### src/rtl/multi_cycle_ctrl.sv
// Multi-cycle MIPS control unit.
// Sequences FETCH/DECODE/EXEC/MEM/WB for each instruction and drives the
// datapath selects and strobes. Memory accesses wait on mem_ready, with an
// optional timeout abort. Retired instructions are counted in instr_cnt.
module multi_cycle_ctrl #(
   parameter int ALUOP_W = 3,
   parameter int CNT_W   = 32,
   parameter int TIMEOUT = 0
) (
   input  logic               clk,
   input  logic               rst,
   input  logic [5:0]         op,
   input  logic               zero,
   input  logic               mem_ready,
   output logic               pc_write,
   output logic [1:0]         pc_src,
   output logic               ir_write,
   output logic               i_or_d,
   output logic               mem_read,
   output logic               mem_write,
   output logic               mem2reg,
   output logic [1:0]         reg_dst,
   output logic               reg_write,
   output logic               alu_src_a,
   output logic [1:0]         alu_src_b,
   output logic [ALUOP_W-1:0] alu_op,
   output logic               retire,
   output logic               illegal,
   output logic               bus_err,
   output logic [CNT_W-1:0]   instr_cnt,
   output logic [3:0]         state
);

   typedef enum logic [3:0] {
      IDLE   = 4'd0,
      FETCH  = 4'd1,
      DECODE = 4'd2,
      MADDR  = 4'd3,
      MREAD  = 4'd4,
      MWB    = 4'd5,
      MWRITE = 4'd6,
      REXEC  = 4'd7,
      RWB    = 4'd8,
      BRANCH = 4'd9,
      JUMP   = 4'd10,
      AEXEC  = 4'd11,
      AWB    = 4'd12
   } state_t;

   localparam logic [5:0] OP_RTYPE = 6'b000000;
   localparam logic [5:0] OP_LW    = 6'b100011;
   localparam logic [5:0] OP_SW    = 6'b101011;
   localparam logic [5:0] OP_BEQ   = 6'b000100;
   localparam logic [5:0] OP_J     = 6'b000010;
   localparam logic [5:0] OP_ADDI  = 6'b001000;

   localparam logic [ALUOP_W-1:0] ALU_ADD   = ALUOP_W'(0);
   localparam logic [ALUOP_W-1:0] ALU_SUB   = ALUOP_W'(1);
   localparam logic [ALUOP_W-1:0] ALU_RTYPE = ALUOP_W'(2);

   // Wait counter only has to reach TIMEOUT-1; the limit cycle itself aborts.
   localparam int WAIT_W = (TIMEOUT > 0) ? $clog2(TIMEOUT + 1) : 1;
   localparam logic [WAIT_W-1:0] WAIT_LAST = (TIMEOUT > 0) ? WAIT_W'(TIMEOUT - 1) : {WAIT_W{1'b0}};

   state_t             state_q, state_d;
   logic [5:0]         op_q, op_d;
   logic [WAIT_W-1:0]  wait_cnt_q, wait_cnt_d;
   logic [CNT_W-1:0]   instr_cnt_q, instr_cnt_d;
   logic               mem_wait_s;
   logic               timeout_s;

   assign mem_wait_s = (state_q == FETCH) || (state_q == MREAD) || (state_q == MWRITE);
   assign timeout_s  = (TIMEOUT > 0) && mem_wait_s && !mem_ready && (wait_cnt_q == WAIT_LAST);
   assign state      = state_q;
   assign instr_cnt  = instr_cnt_q;

   // State, latched opcode, wait counter and retire counter registers.
   always_ff @(posedge clk or posedge rst) begin
      if (rst) begin
         state_q     <= IDLE;
         op_q        <= 6'b000000;
         wait_cnt_q  <= {WAIT_W{1'b0}};
         instr_cnt_q <= {CNT_W{1'b0}};
      end else begin
         state_q     <= state_d;
         op_q        <= op_d;
         wait_cnt_q  <= wait_cnt_d;
         instr_cnt_q <= instr_cnt_d;
      end
   end

   // Wait counter advances only while the same access keeps stalling; any exit or abort clears it.
   always_comb begin
      wait_cnt_d = {WAIT_W{1'b0}};
      if (mem_wait_s && !mem_ready && !timeout_s) begin
         wait_cnt_d = wait_cnt_q + WAIT_W'(1);
      end else begin
         wait_cnt_d = {WAIT_W{1'b0}};
      end
   end

   // Retired-instruction count, wrapping naturally at the counter width.
   always_comb begin
      instr_cnt_d = instr_cnt_q;
      if (retire) begin
         instr_cnt_d = instr_cnt_q + CNT_W'(1);
      end else begin
         instr_cnt_d = instr_cnt_q;
      end
   end

   // Next-state logic and Moore output decode (pc_write/ir_write/retire qualified by inputs).
   always_comb begin
      state_d   = state_q;
      op_d      = op_q;
      pc_write  = 1'b0;
      pc_src    = 2'b00;
      ir_write  = 1'b0;
      i_or_d    = 1'b0;
      mem_read  = 1'b0;
      mem_write = 1'b0;
      mem2reg   = 1'b0;
      reg_dst   = 2'b00;
      reg_write = 1'b0;
      alu_src_a = 1'b0;
      alu_src_b = 2'b00;
      alu_op    = ALU_ADD;
      retire    = 1'b0;
      illegal   = 1'b0;
      bus_err   = 1'b0;
      case (state_q)
         IDLE: begin
            state_d = FETCH;
         end
         FETCH: begin
            mem_read  = 1'b1;
            alu_src_b = 2'b01;
            if (mem_ready) begin
               pc_write = 1'b1;
               ir_write = 1'b1;
               state_d  = DECODE;
            end else if (timeout_s) begin
               bus_err = 1'b1;
               state_d = FETCH;
            end else begin
               state_d = FETCH;
            end
         end
         DECODE: begin
            alu_src_b = 2'b11;
            op_d      = op;
            case (op)
               OP_RTYPE: state_d = REXEC;
               OP_LW:    state_d = MADDR;
               OP_SW:    state_d = MADDR;
               OP_BEQ:   state_d = BRANCH;
               OP_J:     state_d = JUMP;
               OP_ADDI:  state_d = AEXEC;
               default: begin
                  illegal = 1'b1;
                  state_d = FETCH;
               end
            endcase
         end
         MADDR: begin
            alu_src_a = 1'b1;
            alu_src_b = 2'b10;
            if (op_q == OP_SW) begin
               state_d = MWRITE;
            end else begin
               state_d = MREAD;
            end
         end
         MREAD: begin
            mem_read = 1'b1;
            i_or_d   = 1'b1;
            if (mem_ready) begin
               state_d = MWB;
            end else if (timeout_s) begin
               bus_err = 1'b1;
               state_d = FETCH;
            end else begin
               state_d = MREAD;
            end
         end
         MWB: begin
            reg_write = 1'b1;
            mem2reg   = 1'b1;
            retire    = 1'b1;
            state_d   = FETCH;
         end
         MWRITE: begin
            mem_write = 1'b1;
            i_or_d    = 1'b1;
            if (mem_ready) begin
               retire  = 1'b1;
               state_d = FETCH;
            end else if (timeout_s) begin
               bus_err = 1'b1;
               state_d = FETCH;
            end else begin
               state_d = MWRITE;
            end
         end
         REXEC: begin
            alu_src_a = 1'b1;
            alu_op    = ALU_RTYPE;
            state_d   = RWB;
         end
         RWB: begin
            reg_write = 1'b1;
            reg_dst   = 2'b01;
            retire    = 1'b1;
            state_d   = FETCH;
         end
         BRANCH: begin
            alu_src_a = 1'b1;
            alu_op    = ALU_SUB;
            pc_src    = 2'b01;
            pc_write  = zero;
            retire    = 1'b1;
            state_d   = FETCH;
         end
         JUMP: begin
            pc_src   = 2'b10;
            pc_write = 1'b1;
            retire   = 1'b1;
            state_d  = FETCH;
         end
         AEXEC: begin
            alu_src_a = 1'b1;
            alu_src_b = 2'b10;
            state_d   = AWB;
         end
         AWB: begin
            reg_write = 1'b1;
            retire    = 1'b1;
            state_d   = FETCH;
         end
         default: begin
            state_d = IDLE;
         end
      endcase
   end

endmodule

### config.mk
export PLATFORM = asap7
export DESIGN_NAME = multi_cycle_ctrl
export DESIGN_NICKNAME = d
export VERILOG_FILES = /design/src/rtl/multi_cycle_ctrl.sv
export SDC_FILE = /design/constraint.sdc
export NUM_CORES = 1
export LEC_CHECK = 0
export BUFFER_PORTS_ARGS = -buffer_cell BUFx3_ASAP7_75t_R
export CAP_MARGIN = 20
export CORE_MARGIN = 1
export CORE_UTILIZATION = 50
export CORNER = TC
export CTS_CLUSTER_DIAMETER = 30
export DETAILED_ROUTE_END_ITERATION = 8
export HOLD_SLACK_MARGIN = 5.0
export PLACE_DENSITY = 0.83
export SLEW_MARGIN = 25
export SYNTH_ARGS = -nofsm -noshare
export SYNTH_HDL_FRONTEND = slang
export SYNTH_SLANG_ARGS = --single-unit
### constraint.sdc
# times in ps, capacitances in fF
create_clock -name clk -period 280 [get_ports clk]
set_input_delay 0 -clock clk [delete_from_list [all_inputs] [get_ports clk]]
set_output_delay 0 -clock clk [all_outputs]
set_load 10 [all_outputs]
==> results of run 1 <==
## routing by layer
layer | part of all wire, % | routed length [um]
M4 | 12 | 104
M6 | 0 | 0
M2 | 31 | 268
M5 | 4.8 | 41
M7 | 0 | 0
M3 | 51 | 437
## report_power, final
| part | internal (mW) | switching [mW] |
|---|---|---|
| sequential | 0.210 | 0.0259 |
| clock | 0.0252 | 0.0523 |
| combinational | 0.248 | 0.343 |
## final timing paths
check	start	depth (start not counted)	slack [ps]	end
min in group asynchronous	rst	5	13	instr_cnt[0]
worst max register to register	state[2]	5	-23	instr_cnt[4]
worst min-delay path	mem_ready	4	7	state[1]
worst max-delay path	state[2]	5	-23	instr_cnt[4]
worst min register to register	instr_cnt[31]	1	58	instr_cnt[31]
max in group asynchronous	rst	5	228	instr_cnt[7]
## state kept, by name, indices dropped and copies added (netlist names)
name	flops
instr_cnt	32
state	4
op_q	6
## cells by family after synthesis
logic type               synth area share, %
AO/OA/AOI/OAI                           7.04
XOR/XNOR                                14.2
adder cells (fa/ha/maj)                0.352
buffers and inverters                   8.69
flip-flops                              42.7
other                                  0.235
AND/OR/NAND/NOR                         26.8
## through the flow
step	TNS, ps	setup slack, ps	util, %	hold WS [ps]	std cells
6_report	-430	-22.7	76.0	7.35	505
5_1_grt	-673	-28.8	76.0	6.45	505
4_1_cts	-398	-21.9	73.8	5.73	498
3_5_place_dp	-332	-28.0	69.1	28.8	463
3_3_place_gp	-255	-24.7	69.1	28.5	463
2_1_floorplan	-531	-36.3	-	10.7	306
## layout make-up
class / count / area [um2] / area share (%)
clock buffer: 7 / 0.510 / 0.935
tap: 62 / 1.81 / 3.31
timing repair inverter: 2 / 0.175 / 0.321
timing repair buffer: 140 / 12.9 / 23.7
multi-input combinational: 161 / 19.1 / 35.0
tie: 45 / 1.97 / 3.61
inverter: 46 / 2.20 / 4.03
sequential: 42 / 15.9 / 29.2
## critical path, stage by stage, from the launching register on
cell and delay (ps):
DFFASRHQNx1 82, AND2x4 30, OR3x1 33, OR3x4 60, OR5x1 51, XNOR2x2 31
## layout by cell type, fill, tap and decap left out, drive strengths merged
cell type  count
NOR3           4
OR2            5
AO221          1
OAI21          1
XNOR2         30
OR5            7
DFFASRHQN     42
OA211          3
AOI21          2
AND2          13
AND3          17
NOR2          14
AND4          11
AND5           2
AOI221         1
TIELO          3
OR4           12
NAND2          5
XOR2           2
BUF          147
OA21           6
INV           48
AO32           3
AO21           7
OR3           14
MAJ            1
TIEHI         42
## what timing repair did
item                       CTS  global route
setup endpoints to repair   34            41
setup buffers                7             6
gates cloned                 1             2
hold buffers                20             0
resized for setup           19            13
pin swaps                   13            16
hold endpoints to repair    52             0
==> metrics.txt, run 1 <==
top cell type's share of synthesized area between 40 and 50%; layout filler cell count between 200 and 300; mean area per synthesized cell between 0.1 and 0.15 um2; post-route setup slack -22.7 ps; Initial Util roughly half; GRT Overall Usage a little under a tenth; Synth area leaders DFFASRHQNx1, XNOR2x2, INVx1; Pleak around 56 nW; violated checks negative setup slack; Worst EP arrival between 300 and 400 ps; final WL around 850 um; YS warnings 1; CTS Root Cell BUFx2; first-pass GRT wire length 1.34 mm; number of port buffers 62; CTS tree built; worst clock skew a little over 5 ps; initial drt markers 66; WL per Instance 1.69 um; final max-slew violation count 0; CTS clk-pin slew, worst paths ~33 ps; Area Growth Syn to Fin 46.5%; Post-Synthesis Cells approximately 260; fraction of layout cells with a size suffix above 1 between 40% and 50%; largest net degree at the start of global routing 43; die area 113 um2; Clock Latency Late Sink between 50 and 60 ps; Req. time, crit path about 320 ps; Final Instance Area ~55 um2; endpoints failing setup 31; sequential-to-total area share from yosys stat 42.7%; area leader, netlist DFFASRHQNx1; Via density about 6.3; Chip Height approximately 11 um; Tightest Hold Check Type input pin to flop; critical path class flop to flop; top cells by count, synth INVx1, DFFASRHQNx1, XNOR2x2; slew of the pin with the lowest slew margin about 130 ps; run status finished with violations; Worst setup EP type flop; grt M3 use between 10% and 20%; crit path max fanout 5; crit share post-route 108%; M4 GRT Util between 2 and 3%; Async SR Flop Fraction 100%; Core ar. 71.9 um2; clock buffer depth 2; number of buffers created by CTS 5; GR Layer Usage M2 18.8%; Max-cap violations 0; Hold Violations, Final 0; IO Count 66; remaining antenna violation count 0; Highest Clock Rate about 3.3 GHz; Detailed Place HPWL ~600 um; Ant. Diodes 0; post-route minimum period just over 300 ps; first-pass iteration count of the detailed router 4; Startpoint Class flop; Power Total 0.904 mW; row count 31; clock sink total between 40 and 50; residual DRC count 0; Rel. slew slack 58.1%; fin nets ~450; Post-Syn Area about 37 um2; GP Congestion ~0.58; Top FF cell, synth DFFASRHQNx1; Seq cells post-synth 42; GRT overflow 0; count of cell types in the netlist 35; Die X 10.6 um; GR peak layer M3; via count approximately 3200; number of global-route vias before repair ~3000; worst vdd ir approximately 5200 uV; RSZ-0062 raised after global routing yes; Placed Area between 40 and 50 um2; most common cell in the synthesized netlist INVx1; H-tree depth 2; power per cell area around 17000 nW/um2
Power figures use the tool's default switching activity.
==> run 2: changes to the inputs <==
==> constraint.sdc (replaced) <==
# times in ps, capacitances in fF
create_clock -name clk -period 280 [get_ports clk]
set_input_delay 0 -clock clk [delete_from_list [all_inputs] [get_ports clk]]
set_output_delay 0 -clock clk [all_outputs]
set_load 1 [all_outputs]
==> run 2 against run 1 <==
Routed wire length rose by 3.2%; die area did not move; first-iteration DRC count fell by 1.5%; non-clock buffer count rose by 10; highest routed layer unchanged; the run still ends with negative setup slack unresolved; core utilization rose by 1.1 points; combinational power fell by 26%; hold slack improved by 1.2 ps; power fell by 16%; flip-flop and latch count did not move; sequential share of layout area fell by 0.40 points; maximum frequency fell by 1.6%.
==> metrics.txt, run 2 (synthesized netlist as in run 1, its figures left out) <==
CTS tree built; post-route minimum period 308 ps (+4.98 ps); clock buffer depth 2 (unchanged); row count 31 (unchanged); routed wl M3 457 um (+4.6%); final WL 878 um (+3.2%); Detailed Place HPWL 610 um (-0.59%); TNS Setup -628 ps (-198 ps); Hold Violations, Final 0 (unchanged); flop2flop setup slack -28 ps (-5 ps); most frequent cells in the layout BUFx3, INVx1, DFFASRHQNx1, TIEHIx1, BUFx2; GRT overflow 0 (unchanged); worst vdd ir 3980 uV (-24%); critical path class flop to flop; Tightest Hold Check Type input pin to flop; Clock Latency Late Sink 54 ps (about the same); initial drt markers 65 (-1.5%); remaining antenna violation count 0 (unchanged); routed length on M2 286 um (+6.7%); Worst setup EP type flop; Crit-path slowest cell DFFASRHQNx1; Die X 10.6 um (unchanged); die area 113 um2 (unchanged); first-pass iteration count of the detailed router 3 (-1); CP Cell Sequence NOR3x1 > OR3x1 > OR3x4 > OR5x1 > XNOR2x2; max incr delay on CP 81 ps (about the same); commonest non-fill, non-tap cell in the layout BUFx3; power per cell area 13700 nW/um2 (-17%); final max-slew violation count 0 (unchanged); Pleak 57.8 nW (+2.7%); residual DRC count 0 (unchanged); clock sink total 42 (unchanged); crit path max fanout 5 (unchanged); fraction of layout cells with a size suffix above 1 49.8% (+0.34 points); H-tree depth 2 (unchanged); via count 3197 (+0.22%); largest net degree at the start of global routing 43 (unchanged); worst clock skew 6.00 ps (+0.859 ps); slew of the pin with the lowest slew margin 131 ps (-2.86 ps); wire length on M4 104 um (unchanged); IO Count 66 (unchanged); WL per Instance 1.71 um (+1.4%); run status finished with violations; final core utilization 77.0% (+1.1 points); GRT Overall Usage 9.45% (+0.38 points); Rel. slew slack 59.0% (+0.89 points); Core ar. 71.9 um2 (unchanged); post-route setup slack -27.7 ps (-4.98 ps); Largest delay share family, worst path simple AND/OR/NAND/NOR gates; Worst EP arrival 346 ps (+5 ps); endpoints failing setup 37 (+19%); CTS clk-pin slew, worst paths 38 ps (+5 ps); Chip Height 10.6 um (unchanged); crit share post-route 110% (+1.8 points); Area Growth Syn to Fin 48.5%; Multi-input gate area 19.2 um2 (+0.53%); Ant. Diodes 0 (unchanged); number of buffers created by CTS 5 (unchanged); layout filler cell count 315 (+7.1%); violated checks negative setup slack; highest routed layer M5; Req. time, crit path 318 ps (about the same); Hold WS 8.57 ps (+1.22 ps); CP bufs+invs 0 (unchanged); FF+latch area 15.9 um2 (unchanged); max FFs per register 32 (unchanged); number of global-route vias before repair 3003 (+0.84%); Startpoint Class flop; Highest Clock Rate 3.25 GHz (-1.6%); CTS Root Cell BUFx2; Initial Util 51.9% (unchanged); number of port buffers 62 (unchanged); fin nets 463 (+2.2%); GP Congestion 0.530 (-9.2%); first-pass GRT wire length 1.37 mm (+2.6%); Max-cap violations 0 (unchanged); RSZ-0062 raised after global routing yes; Via density 6.22 (-1.5%)
==> run 2: cell types whose count changed in the layout (fill, tap and decap cells not counted), sizes merged <==
cell  before  now
BUF      147  156
==> run 2: metal layers <==
metal  up-vias  GRT usage, %
M1        1191             -
M2        1707          20.3
M3         255          20.1
M4          44          3.25
M5           0          2.44
M6           0             0
M7           -             0
==> run 2: worst register-to-register path: stages, from the launching register on <==
cell and delay [ps]:
DFFASRHQNx1 81, NOR3x1 27, OR3x1 38, OR3x4 63
OR5x1 51, XNOR2x2 31
==> run 2: through the flow <==
stage               instances  setup WS, ps  area, um2  power, mW
finish                    514         -27.7       55.3      0.757
global route              514         -30.9       55.3      0.780
CTS                       507         -21.8       54.3      0.735
detailed placement        466         -35.5       49.9      0.592
global placement          466         -31.9       49.9      0.587
floorplan                 306         -36.3       39.6      0.468
==> run 2: repair_timing <==
action	4_1_cts	5_1_grt
cloned	3	1
resized for setup	23	11
pin swaps	25	25
hold buffers	20	1
setup buffers	12	7
endpoints found under the setup margin	35	41
endpoints found under the hold margin	52	1
==> run 2: final timing paths <==
| path | startpoint | endpoint | cells past startpoint |
|---|---|---|---|
| min in group asynchronous | rst | state[0] | 5 |
| hold / removal | op[5] | state[3] | 4 |
| hold reg to reg | op_q[2] | op_q[2] | 1 |
| setup / recovery | state[0] | instr_cnt[28] | 5 |
| max in group asynchronous | rst | instr_cnt[20] | 5 |
| setup reg to reg | state[0] | instr_cnt[28] | 5 |
==> run 2: area by class of cell <==
type | count | share of cell area, %
repair inverters | 2 | 0.342
flip-flops and latches | 42 | 28.8
tie cells | 45 | 3.56
repair buffers | 150 | 24.5
clock buffers | 6 | 0.975
well taps | 62 | 3.27
multi-input cells | 161 | 34.7
inverters | 46 | 3.90
==> run 2: where the power goes <==
group	switching, mW	total [mW]	internal [mW]
Sequential	0.0269	0.236	0.210
Combinational	0.188	0.437	0.249
Clock	0.0534	0.0837	0.0303
==> run 3: changes to the inputs <==
--- a/config.mk
+++ b/config.mk
@@ -5,10 +5,11 @@
 export SDC_FILE = /design/constraint.sdc
 export NUM_CORES = 1
 export LEC_CHECK = 0
+export ABC_AREA = 1
 export BUFFER_PORTS_ARGS = -buffer_cell BUFx3_ASAP7_75t_R
 export CAP_MARGIN = 20
 export CORE_MARGIN = 1
-export CORE_UTILIZATION = 50
+export CORE_UTILIZATION = 51
 export CORNER = TC
 export CTS_CLUSTER_DIAMETER = 30
 export DETAILED_ROUTE_END_ITERATION = 8
==> run 3 against run 2 <==
The flow still finishes with violations (negative setup slack); worst setup slack improved by 23 ps; via count grew 9.4%; critical path depth is 3 higher; synthesized cell count increased by 37%; register-to-register slack gained 23 ps; critical path type unchanged; clock skew grew 0.36 ps.
==> metrics.txt, run 3 <==
routed wl M3 520 um (+14%); flop2flop setup slack -5 ps (+23 ps); Cells after DPL 548 (+18%); RSZ-0062 raised after global routing yes; run status finished with violations; post-route setup slack -4.96 ps (+22.8 ps); Highest Clock Rate 3.51 GHz (+8.0%); endpoints failing setup 13 (-65%); number of buffers created by CTS 5 (unchanged); Core ar. 85.8 um2 (+19%); remaining antenna violation count 0 (unchanged); initial drt markers 62 (-4.6%); die area 130 um2 (+15%); residual DRC count 0 (unchanged); critical path class flop to flop; sequential-to-total area share from yosys stat 35.2% (-7.5 points); top cells by count, synth NOR2x1, INVx1, NAND2x1; Clock Latency Late Sink 57 ps (+3 ps); routed length on M2 338 um (+18%); count of cell types in the netlist 34 (-2.9%); Area Growth Syn to Fin 35.4%; WL per Instance 1.62 um (-5.4%); final WL 971 um (+11%); largest net degree at the start of global routing 27 (-37%); commonest non-fill, non-tap cell in the layout BUFx3; number of port buffers 62 (unchanged); Die X 11.4 um (+7.4%); slew of the pin with the lowest slew margin 106 ps (-24.9 ps); Async SR Flop Fraction 100% (unchanged); row count 34 (+9.7%); Comb power frac 62.8% (+5.1 points); CTS tree built; FF+latch area 15.9 um2 (unchanged); Hold Path Depth 5 (+1); Critical R2R Launch state[1]; Req. time, crit path 320 ps (+2 ps); Worst Hold Launch mem_ready; final max-slew violation count 0 (unchanged); Startpoint Class flop; worst clock skew 6.36 ps (+0.356 ps); number of global-route vias before repair 3458 (+15%); worst vdd ir 4240 uV (+6.5%); Detailed Place HPWL 731 um (+20%); clock sink total 42 (unchanged); Max-cap violations 0 (unchanged); fraction of layout cells with a size suffix above 1 37.3% (-12 points); Switching Share 42.5% (+7.2 points); CTS Root Cell BUFx2; YS warnings 1 (unchanged); H-tree depth 2 (unchanged); Non-Filler Instances 601 (+17%); worst r2r dst instr_cnt[23]; GRT Overall Usage 9.02% (-0.43 points); Rel. slew slack 66.8% (+7.8 points); Tightest Hold Check Type input pin to flop; Synth area leaders DFFASRHQNx1, NOR2x1, NAND2x1; top cell type's share of synthesized area 35.2% (-7.5 points); Via density 5.82 (-6.5%); wire length on M4 79 um (-24%); clock buffer depth 2 (unchanged); Flop pwr share 27.0% (-4.2 points); clock power share 10.2% (-0.9 points); crit share post-route 102% (-8.1 points); Worst setup EP type flop; TNS Setup -32.2 ps (+596 ps); P_int 0.534 mW (+9.2%); cells on worst reg2reg path 8 (+3); first-pass GRT wire length 1.56 mm (+14%); first-pass iteration count of the detailed router 3 (unchanged); Pleak 56.8 nW (-1.8%); Setup Slack @ Placement -3.74 ps (+31.8 ps); GRT overflow 0 (unchanged); via count 3497 (+9.4%); Top FF cell, synth DFFASRHQNx1; Multi-input gate area 25.9 um2 (+35%); max FFs per register 32 (unchanged); most common cell in the synthesized netlist NOR2x1; Post-Synthesis Cells 359 (+37%); Hold Violations, Final 0 (unchanged); crit path max fanout 8 (+3); Hold Path Sink state[1]; Post-Syn Area 45.2 um2 (+21%); mean area per synthesized cell 0.126 um2 (-11%); Chip Height 11.4 um (+7.4%); power per cell area 15200 nW/um2 (+11%); post-route minimum period 285 ps (-22.8 ps); layout filler cell count 448 (+42%); Initial Util 52.8% (+0.90 points); fin nets 542 (+17%); Seq cells post-synth 42 (unchanged); GP Congestion 0.554 (+4.5%); Worst EP arrival 325 ps (-21 ps); CTS clk-pin slew, worst paths 41 ps (+3 ps); Power Total 0.929 mW (+23%); area leader, netlist DFFASRHQNx1; IO Count 66 (unchanged); violated checks negative setup slack; Ant. Diodes 0 (unchanged); sw power 0.395 mW (+48%); most frequent cells in the layout BUFx3, NOR2x1, INVx1, NAND2x1
## run 3: cells by family (layout without fill, tap and decap cells)
group                  Yosys count  in the layout  synth area share (%)
XOR/XNOR                        25             25                  9.02
flip-flops                      42             42                  35.2
AND/OR/NAND/NOR                176            176                  37.1
other                            2             45                 0.193
buffers and inverters           74            205                  8.89
AO/OA/AOI/OAI                   40             40                  9.60
## run 3: power by group through the flow
stage	clock network (mW)	logic, mW	registers [mW]
6_report	0.0949	0.584	0.250
5_1_grt	0.100	0.608	0.253
4_1_cts	0.0952	0.539	0.250
3_5_place_dp	0	0.475	0.263
3_3_place_gp	0	0.470	0.262
2_1_floorplan	0	0.328	0.256
## run 3: what timing repair did
| action | in CTS | in global routing |
|---|---|---|
| endpoints found under the hold margin | 26 | 0 |
| cloned | 0 | 0 |
| gates resized for setup | 11 | 10 |
| hold buffers | 23 | 0 |
| setup endpoints to repair | 22 | 29 |
| setup buffers | 14 | 8 |
| pin swaps | 6 | 5 |
## run 3: stage by stage
stage | utilization (%) | instance area (um2) | hold WS (ps)
2_1_floorplan | - | 47.2 | 7.90
3_3_place_gp | 65.3 | 56.0 | 26.3
3_5_place_dp | 65.3 | 56.0 | 26.6
4_1_cts | 69.9 | 60.0 | 6.99
5_1_grt | 71.4 | 61.3 | 6.97
6_report | 71.4 | 61.3 | 8.82
## run 3: final cells by class
| type | instances | share of cell area [%] |
|---|---|---|
| clock buffers | 6 | 0.881 |
| clock inverters | 2 | 0.238 |
| inverters | 64 | 4.95 |
| multi-input cells | 241 | 42.2 |
| flip-flops and latches | 42 | 26.0 |
| well taps | 68 | 3.24 |
| tie cells | 45 | 3.21 |
| repair buffers | 133 | 19.3 |
## run 3: critical path, stage by stage (launching register included)
cell,delay [ps]
DFFASRHQNx1,70
BUFx3,29
NOR2x2,13
BUFx3,21
OAI21x1,16
NAND3x2,36
BUFx6f,33
NAND3x1,13
XOR2x2,34
## run 3: worst max path at each step
stage               startpoint             to  slack (ps)  cells past startpoint
finish                state[1]  instr_cnt[23]          -5                      8
global route          state[1]        illegal         -13                      8
CTS                   state[0]   instr_cnt[6]          -1                      8
detailed placement    state[1]  instr_cnt[28]          -4                      8
global placement      state[1]  instr_cnt[20]           2                      8
floorplan             state[0]  instr_cnt[23]         -15                      8
## run 3: metal layers
layer	track usage [%]	share of wire [%]
M2	18.3	35
M7	0	0
M3	20.3	54
M4	2.58	8.1
M6	0	0
M5	2.27	3.3
